### src/rtl/des_key_schedule.sv
`default_nettype none
// ============================================================================
// Module   : des_key_schedule
// Brief    : Sequential DES round-key generator. It holds one C/D pair and
//            emits K1..K16 (or K16..K1) over a valid/ready handshake.
// Revision : 1.0 - initial release
// ============================================================================
module des_key_schedule #(
    parameter int CHECK_PARITY = 1
) (
    input  logic        i_clk,
    input  logic        i_rst,
    input  logic        i_start,
    input  logic [63:0] i_key,
    input  logic        i_decrypt,
    output logic        o_busy,
    output logic [47:0] o_key,
    output logic        o_valid,
    input  logic        i_ready,
    output logic [3:0]  o_round,
    output logic        o_last,
    output logic        o_parity_err
);

    // Tables hold FIPS 1-based bit numbers, first entry in the top field.
    localparam logic [335:0] PC1_TBL = {
        6'd57, 6'd49, 6'd41, 6'd33, 6'd25, 6'd17, 6'd9,
        6'd1,  6'd58, 6'd50, 6'd42, 6'd34, 6'd26, 6'd18,
        6'd10, 6'd2,  6'd59, 6'd51, 6'd43, 6'd35, 6'd27,
        6'd19, 6'd11, 6'd3,  6'd60, 6'd52, 6'd44, 6'd36,
        6'd63, 6'd55, 6'd47, 6'd39, 6'd31, 6'd23, 6'd15,
        6'd7,  6'd62, 6'd54, 6'd46, 6'd38, 6'd30, 6'd22,
        6'd14, 6'd6,  6'd61, 6'd53, 6'd45, 6'd37, 6'd29,
        6'd21, 6'd13, 6'd5,  6'd28, 6'd20, 6'd12, 6'd4
    };

    localparam logic [287:0] PC2_TBL = {
        6'd14, 6'd17, 6'd11, 6'd24, 6'd1,  6'd5,
        6'd3,  6'd28, 6'd15, 6'd6,  6'd21, 6'd10,
        6'd23, 6'd19, 6'd12, 6'd4,  6'd26, 6'd8,
        6'd16, 6'd7,  6'd27, 6'd20, 6'd13, 6'd2,
        6'd41, 6'd52, 6'd31, 6'd37, 6'd47, 6'd55,
        6'd30, 6'd40, 6'd51, 6'd45, 6'd33, 6'd48,
        6'd44, 6'd49, 6'd39, 6'd56, 6'd34, 6'd53,
        6'd46, 6'd42, 6'd50, 6'd36, 6'd29, 6'd32
    };

    typedef enum logic [0:0] {
        S_IDLE = 1'b0,
        S_RUN  = 1'b1
    } state_t;

    function automatic logic [55:0] pc1(input logic [63:0] key);
        logic [335:0] tbl;
        logic [55:0]  res;
        tbl = PC1_TBL;
        res = '0;
        for (int j = 0; j < 56; j++) begin
            res = {res[54:0], key[6'(7'd64 - {1'b0, tbl[335:330]})]};
            tbl = tbl << 6;
        end
        return res;
    endfunction

    function automatic logic [47:0] pc2(input logic [55:0] cd);
        logic [287:0] tbl;
        logic [47:0]  res;
        tbl = PC2_TBL;
        res = '0;
        for (int j = 0; j < 48; j++) begin
            res = {res[46:0], cd[6'(6'd56 - tbl[287:282])]};
            tbl = tbl << 6;
        end
        return res;
    endfunction

    function automatic logic [27:0] rotl(input logic [27:0] x, input logic two);
        return two ? {x[25:0], x[27:26]} : {x[26:0], x[27]};
    endfunction

    function automatic logic [27:0] rotr(input logic [27:0] x, input logic two);
        return two ? {x[1:0], x[27:2]} : {x[0], x[27:1]};
    endfunction

    state_t      r_state;
    state_t      w_state_next;
    logic [27:0] r_c;
    logic [27:0] r_d;
    logic [3:0]  r_cnt;
    logic        r_mode;
    logic        r_perr;

    logic        w_load;
    logic        w_hs;
    logic        w_step;
    logic [55:0] w_cd0;
    logic [4:0]  w_sched_idx;
    logic        w_two;
    logic [27:0] w_c_step;
    logic [27:0] w_d_step;
    logic [63:0] w_par_tmp;
    logic        w_perr;

    always_ff @(posedge i_clk or posedge i_rst) begin
        if (i_rst) begin
            r_state <= S_IDLE;
        end else begin
            r_state <= w_state_next;
        end
    end

    always_comb begin
        w_state_next = r_state;
        w_load       = 1'b0;
        w_hs         = 1'b0;
        case (r_state)
            S_IDLE: begin
                if (i_start) begin
                    w_load       = 1'b1;
                    w_state_next = S_RUN;
                end
            end
            S_RUN: begin
                if (i_ready) begin
                    w_hs = 1'b1;
                    if (r_cnt == 4'd15) begin
                        w_state_next = S_IDLE;
                    end
                end
            end
            default: w_state_next = S_IDLE;
        endcase
    end

    assign w_step = w_hs && (r_cnt != 4'd15);
    assign w_cd0  = pc1(i_key);

    // Shift-schedule entries 1, 2, 9 and 16 rotate by one; all others by two.
    always_comb begin
        w_sched_idx = r_mode ? (5'd16 - {1'b0, r_cnt}) : ({1'b0, r_cnt} + 5'd2);
        w_two       = !((w_sched_idx == 5'd1) || (w_sched_idx == 5'd2) ||
                        (w_sched_idx == 5'd9) || (w_sched_idx == 5'd16));
        w_c_step    = r_mode ? rotr(r_c, w_two) : rotl(r_c, w_two);
        w_d_step    = r_mode ? rotr(r_d, w_two) : rotl(r_d, w_two);
    end

    always_comb begin
        w_par_tmp = i_key;
        w_perr    = 1'b0;
        for (int b = 0; b < 8; b++) begin
            w_perr    = w_perr | ~(^w_par_tmp[7:0]);
            w_par_tmp = w_par_tmp >> 8;
        end
        if (CHECK_PARITY == 0) begin
            w_perr = 1'b0;
        end
    end

    always_ff @(posedge i_clk or posedge i_rst) begin
        if (i_rst) begin
            r_c    <= '0;
            r_d    <= '0;
            r_cnt  <= '0;
            r_mode <= 1'b0;
            r_perr <= 1'b0;
        end else if (w_load) begin
            // Encrypt folds the first left rotation into the load so K1 appears next cycle.
            r_c    <= i_decrypt ? w_cd0[55:28] : rotl(w_cd0[55:28], 1'b0);
            r_d    <= i_decrypt ? w_cd0[27:0]  : rotl(w_cd0[27:0], 1'b0);
            r_mode <= i_decrypt;
            r_cnt  <= '0;
            r_perr <= w_perr;
        end else if (w_step) begin
            r_c   <= w_c_step;
            r_d   <= w_d_step;
            r_cnt <= r_cnt + 4'd1;
        end
    end

    assign o_busy       = (r_state == S_RUN);
    assign o_valid      = (r_state == S_RUN);
    assign o_key        = pc2({r_c, r_d});
    assign o_round      = r_mode ? (4'd15 - r_cnt) : r_cnt;
    assign o_last       = o_valid && (r_cnt == 4'd15);
    assign o_parity_err = r_perr;

endmodule
`default_nettype wire

### config.mk
export PLATFORM = ihp-sg13g2
export DESIGN_NAME = des_key_schedule
export DESIGN_NICKNAME = d
export VERILOG_FILES = /design/src/rtl/des_key_schedule.sv
export SDC_FILE = /design/constraint.sdc
export NUM_CORES = 1
export LEC_CHECK = 0
export ABC_AREA = 1
export BUFFER_PORTS_ARGS = -buffer_cell sg13g2_buf_2
export CAP_MARGIN = 20
export CORE_MARGIN = 17
export CORE_UTILIZATION = 61
export CTS_CLUSTER_DIAMETER = 40
export DETAILED_ROUTE_END_ITERATION = 10
export PLACE_DENSITY = 0.84
export SLEW_MARGIN = 20
export SYNTH_ARGS = -nofsm -noshare
export SYNTH_HDL_FRONTEND = slang
export SYNTH_SLANG_ARGS = --single-unit
### constraint.sdc
create_clock -name i_clk -period 2.8 [get_ports i_clk]
set_clock_uncertainty 0.2 [all_clocks]
set_input_delay 0.42 -clock i_clk [delete_from_list [all_inputs] [get_ports i_clk]]
set_output_delay 0.42 -clock i_clk [all_outputs]
set_load 0.01 [all_outputs]
== Yosys cells after proc, flatten, opt, wreduce, memory -nomap -nowiden ==
Index checks and enable logic that the tools add are counted.

* Register bits after elaboration: 63
* Input port bits: 69
* Output and inout bits: 56
* Word-level logic and storage cells: 69

* Add/sub/neg operators: 4
* Eq/ne operators: 6
* Muxes and demuxes: 23
* Bitwise gates (word level): 16
* Reduce and logical (&&, ||, !) cells: 14

{| class="wikitable"
|+ Operator list
! kind !! number
|-
| 2-to-1 mux 28 bit || 12
|-
| XOR reduction 8 bit || 8
|-
| 2-to-1 mux 4 bit || 3
|-
| NOT 1 bit || 9
|-
| OR 1 bit || 7
|-
| 2-to-1 mux 1 bit || 6
|-
| adder 4 x 2 -> 5 bit (second input constant) || 1
|-
| == test 5 x 1 -> 1 bit (second input constant) || 1
|-
| == test 5 x 2 -> 1 bit (second input constant) || 1
|-
| == test 5 x 4 -> 1 bit (second input constant) || 1
|-
| == test 5 bit (second input constant) || 1
|-
| 2-to-1 mux 5 bit || 1
|-
| subtractor 5 x 4 -> 5 bit (first input constant) || 1
|-
| adder 4 x 1 -> 4 bit (second input constant) || 1
|-
| == test 4 bit (second input constant) || 1
|-
| inequality test 4 bit (second input constant) || 1
|-
| subtractor 4 bit (first input constant) || 1
|-
| logical OR 1 bit || 3
|-
| logical AND 1 bit || 2
|-
| case mux 1 bit (2 select lines) || 1
|-
| nonzero test 2 bit || 1
|}

== Longest topological paths before layout ==
* Depth in word-level cells: 10
* Mapped depth: 17
* Gate-level depth less buffers: 13

== Least setup slack after synthesis ==
No wires, ideal clock.

* Path type: reg-to-reg
* Start point: register r_cnt[1]
* End point: register r_c[2]
* Setup time: 118 ps
* Data arrival time: 1,162 ps
* Data required time: 2,482 ps
* Slack: 1,320 ps
* Stages on the path, launching flop included: 17
* Path buffers: 4
* Period minus slack after synthesis: 1,480 ps
* Cell sequence: dfrbpq_1 buf_8 nand2_2 nand2_2 nand2_1 nand2_2 nand2_2 nand3_1 buf_2 nand3_1 buf_8 buf_16 nand2_1 nand2_1 nand2_1 nor2b_2 nor2b_2

* Cells in the longest elaborated chain, start to end: 10
* Elaborated cells between the ends (all ways): 18
* Those cells by class: add/sub: 2; eq/ne: 5; mux: 6; reduce/logical: 5

{| class="wikitable"
|+ Ends and longest elaborated chain
! item !! line !! source
|-
| start, declared || 89 || <nowiki>logic [3:0] r_cnt;</nowiki>
|-
| start signal, assigned || 176 || <nowiki>r_cnt <= r_cnt + 4'd1;</nowiki>
|-
| subtractor 5 x 4 -> 5 bit or adder 4 x 2 -> 5 bit (tied branches) || 140 || <nowiki>w_sched_idx = r_mode ? (5'd16 - {1'b0, r_cnt}) : ({1'b0, r_cnt} + 5'd2);</nowiki>
|-
| 2-to-1 mux 5 bit || 140 ||
|-
| == test 5 x 1 -> 1 bit or == test 5 x 2 -> 1 bit (tied branches) || 141 || <nowiki>w_two = !((w_sched_idx == 5'd1) || (w_sched_idx == 5'd2) ||</nowiki>
|-
| logical OR 1 bit (2 in series) || 141 ||
|-
| logical OR 1 bit || 142 || <nowiki>(w_sched_idx == 5'd9) || (w_sched_idx == 5'd16));</nowiki>
|-
| 2-to-1 mux 28 bit (on tied branches) || 78, 82 ||
|-
| 2-to-1 mux 28 bit || 143 || <nowiki>w_c_step = r_mode ? rotr(r_c, w_two) : rotl(r_c, w_two);</nowiki>
|-
| 2-to-1 mux 28 bit || 173 || <nowiki>end else if (w_step) begin</nowiki>
|-
| 2-to-1 mux 28 bit || 166 || <nowiki>end else if (w_load) begin</nowiki>
|-
| end signal, assigned || 168 || <nowiki>r_c <= i_decrypt ? w_cd0[55:28] : rotl(w_cd0[55:28], 1'b0);</nowiki>
|-
| end signal, assigned || 174 || <nowiki>r_c <= w_c_step;</nowiki>
|-
| end, declared || 87 || <nowiki>logic [27:0] r_c;</nowiki>
|}

Parallel ways exist; a longest one is shown, timed or not. The select of a mux whose other input is x is not followed.
A chain may end at the register's enable or synchronous reset.

== Worst setup path after layout ==
* Start point: register r_cnt[0]
* End point: register r_c[12]

The elaborated chain is that of the path after synthesis.

==> impl_results.md <==
- Mean Syn Cell Area: between 10 and 15 sq um
- Metal4 WL: roughly 1900 um
- GP Congestion: around 0.57
- CTS Sinks: between 60 and 70
- Synth Instances: roughly 1100
- Clock latency on the worst-skew pair: 0.30 ns
- Pwr/cell area: 571 nW/um^2
- Area of the mapped netlist: 12100 sq um
- Post-DRT Antenna Nets: 0
- CP Launch Type: flop
- Global-route wire length before repair: between 40000 and 50000 um
- DIE AREA: roughly 30000 sq um
- Syn nets: roughly 1200
- Max Fanout on Critical Path: 8
- Violated checks: max-fanout violations
- Per-cell routed wire length: about 23 um
- Synthesis-stage register bit count: between 60 and 70
- Most frequent CP cell: nand2_1
- Post-synth top area cell: dfrbpq_1
- Fmax: between 400 and 500 MHz
- Slew @ Worst Pin: 0.398 ns
- Predominant post-synthesis flop cell: dfrbpq_1
- Crit Path Category: reg -> reg
- Unrepaired setup endpoints after global routing: no
- Vias/cell: 5.83
- Htree depth: 4
- Core Box Area: approximately 19000 sq um
- Die Ht: between 150 and 200 um
- Fin. Hold Viols: 0
- Max-fanout violation count: 1
- Vias after detailed routing: between 7000 and 8000
- XOR/XNOR Fraction of Synth Area: between 7 and 8%
- 1st-pass router iterations: 5
- Worst path slowest cell: nand3_1
- Initial antenna violation count: 0
- CP peak stage delay: 0.30 ns
- GRT Total Usage: 12.4%
- CTS tree: done
- Final net count: 1284
- WL final: between 20000 and 30000 um
- Yosys warns: 1
- Leak: 430 nW
- Final worst path period share: a little over four fifths
- Dpl cell area: 12800 sq um
- GR Overflow Total: 0
- Relative slew slack: 84.1%
- Crit-path leading delay family: simple AND/OR/NAND/NOR gates
- CP Buf/Inv Count: 3
- Vias in the first global route: roughly 6900
- Largest net degree at the start of global routing: 17
- Top-area cell type share of the netlist area: 25.6%
- Compound-Gate Fraction of Synth Area: 9.09%
- Antenna Diode Count: 0
- Row count: 36
- Min Hold Slack: roughly 0.11 ns
- Most frequent cell after synthesis: nand2_1
- Root Buffer: buf_8
- Starting Density: 63.3%
- Synth cell types: 22
- Postcts setup bufs: 0
- CTS Buffer Depth: 2
- Area share of and/or/nand/nor cells after synthesis: between 40% and 50%
- Post-CTS Resized: 0
- Drt initial violations: approximately 580
- Most frequent cells after synthesis: nand2_1 (308), nor2b_1 (108), buf_1 (81)
- Fin util: a little over 70%
- CP arrival: between 2 and 2.5 ns
- CTS hold repair buffers: 0
- Die Width: about 170 um
- Metal2 wire length: 13500 um
- Ports: around 130
- Num CTS Buffers: 17
- HPWL after detailed placement: roughly 23000 um
- Design area: 13500 sq um
- Largest cells by area after synthesis: dfrbpq_1 (26%), nand2_1 (19%), nor2b_1 (8.1%), xnor2_1 (5.9%), nand4_1 (5.4%)
- Port bufs: around 120
- Worst Path Required: about 2.8 ns
- Clk slew on worst S/H paths: roughly 0.030 ns
- Sequential share of the synthesized area: between 20% and 30%
- Final setup violation count: 0
- Tmin final: between 2 and 2.5 ns
- Well-Tap Cells: 0
- Metal3 wire len: about 12000 um
- Fraction of synthesized area in multiplexers: 0%
- Largest family of logic cells by synthesized area: simple AND/OR/NAND/NOR gates
- P&R area growth vs syn: 12.2%
- Max-cap violations: 0
- Status: finished, violations left
- Post-route setup TNS: 0 ns
- Slew Viols, Final: 0
- DRC Markers: 0
- Worst hold path class: reg -> reg
- Crit end category: flop
- Filler cell count: 970
- Share of cells above drive strength 1: 15.7%
- VDD IR max: roughly 11000 uV
- Crit-path cells: buf_1 -> nor2_2 -> nand2_2 -> nand2_1 -> nand2_2 -> nand2_2 -> nand3_1 -> nand3_1 -> buf_1 -> buf_1 -> nand2_1 -> nand2_1 -> nand2_1 -> nor2b_1 -> nor2b_1
## kinds of logic (layout without fill, tap and decap cells)
logic type / Yosys count / in the layout
DFF: 63 / 63
and+or+nand+nor: 647 / 647
xor gates and xnor gates: 61 / 61
buffers and inverters: 190 / 322
AOI/OAI and AO/OA: 121 / 121
## worst min-delay path: cells and delay by family (launching register included)
family,cells,cell delay [ns]
DFF,1,0.17
AOI/OAI and AO/OA,1,0.06
buffers and inverters,1,0.04
## cell usage in the layout (no fill, tap or decap), drive strengths merged
| master | count |
|---|---|
| xor2 | 12 |
| inv | 70 |
| xnor2 | 49 |
| nand2b | 59 |
| nor2 | 62 |
| nand4 | 60 |
| nor2b | 112 |
| o21ai | 61 |
| a21oi | 60 |
| dfrbpq | 63 |
| buf | 252 |
| nand2 | 350 |
| nand3 | 4 |
## stage by stage
step | instances | setup WS (ns) | power (mW)
4_1_cts | 1214 | 0.527 | 7.71
6_report | 1214 | 0.450 | 7.74
5_1_grt | 1214 | 0.293 | 8.35
3_5_place_dp | 1196 | 0.554 | 6.47
2_1_floorplan | 1082 | 0.868 | 5.71
3_3_place_gp | 1196 | 0.683 | 6.38
## state kept, by name, summed over array words and instances (netlist names)
signal / cells
o_busy: 1
o_parity_err: 1
r_c: 28
r_cnt: 4
r_d: 28
r_mode: 1
## path summary, 6_finish.rpt
path / start / endpoint / slack (ns) / depth (start not counted)
worst max register to register: r_cnt[0] / r_c[12] / 0.45 / 15
worst max-delay path: r_cnt[0] / r_c[12] / 0.45 / 15
max in group asynchronous: i_rst / r_d[26] / 1.48 / 4
min in group asynchronous: i_rst / r_d[7] / 0.27 / 2
worst min register to register: o_parity_err / o_parity_err / 0.11 / 2
worst min-delay path: o_parity_err / o_parity_err / 0.11 / 2
## where the power goes
group | internal (mW) | switching, mW | total (mW)
sequential | 1.88 | 0.332 | 2.21
combinational | 1.90 | 2.43 | 4.33
clock | 0.855 | 0.336 | 1.19
## cell type report
class                      instances  area (sq um)  area share (%)
clock buffer                      17           749            5.53
sequential                        63          3090            22.8
inverter                          69           383            2.83
timing repair buffer             235          1930            14.3
clock inverter                     1          5.44          0.0402
multi-input combinational        829          7380            54.5
## layer usage
layer / part of all wire, % / track usage, % / up-vias
Metal1: - / - / 3656
Metal5: 0.050 / 0 / -
Metal4: 6.7 / 0.237 / 4
Metal2: 48 / 31.7 / 3098
Metal3: 45 / 19.0 / 317
Note: power is estimated with default switching activity, not from simulation.
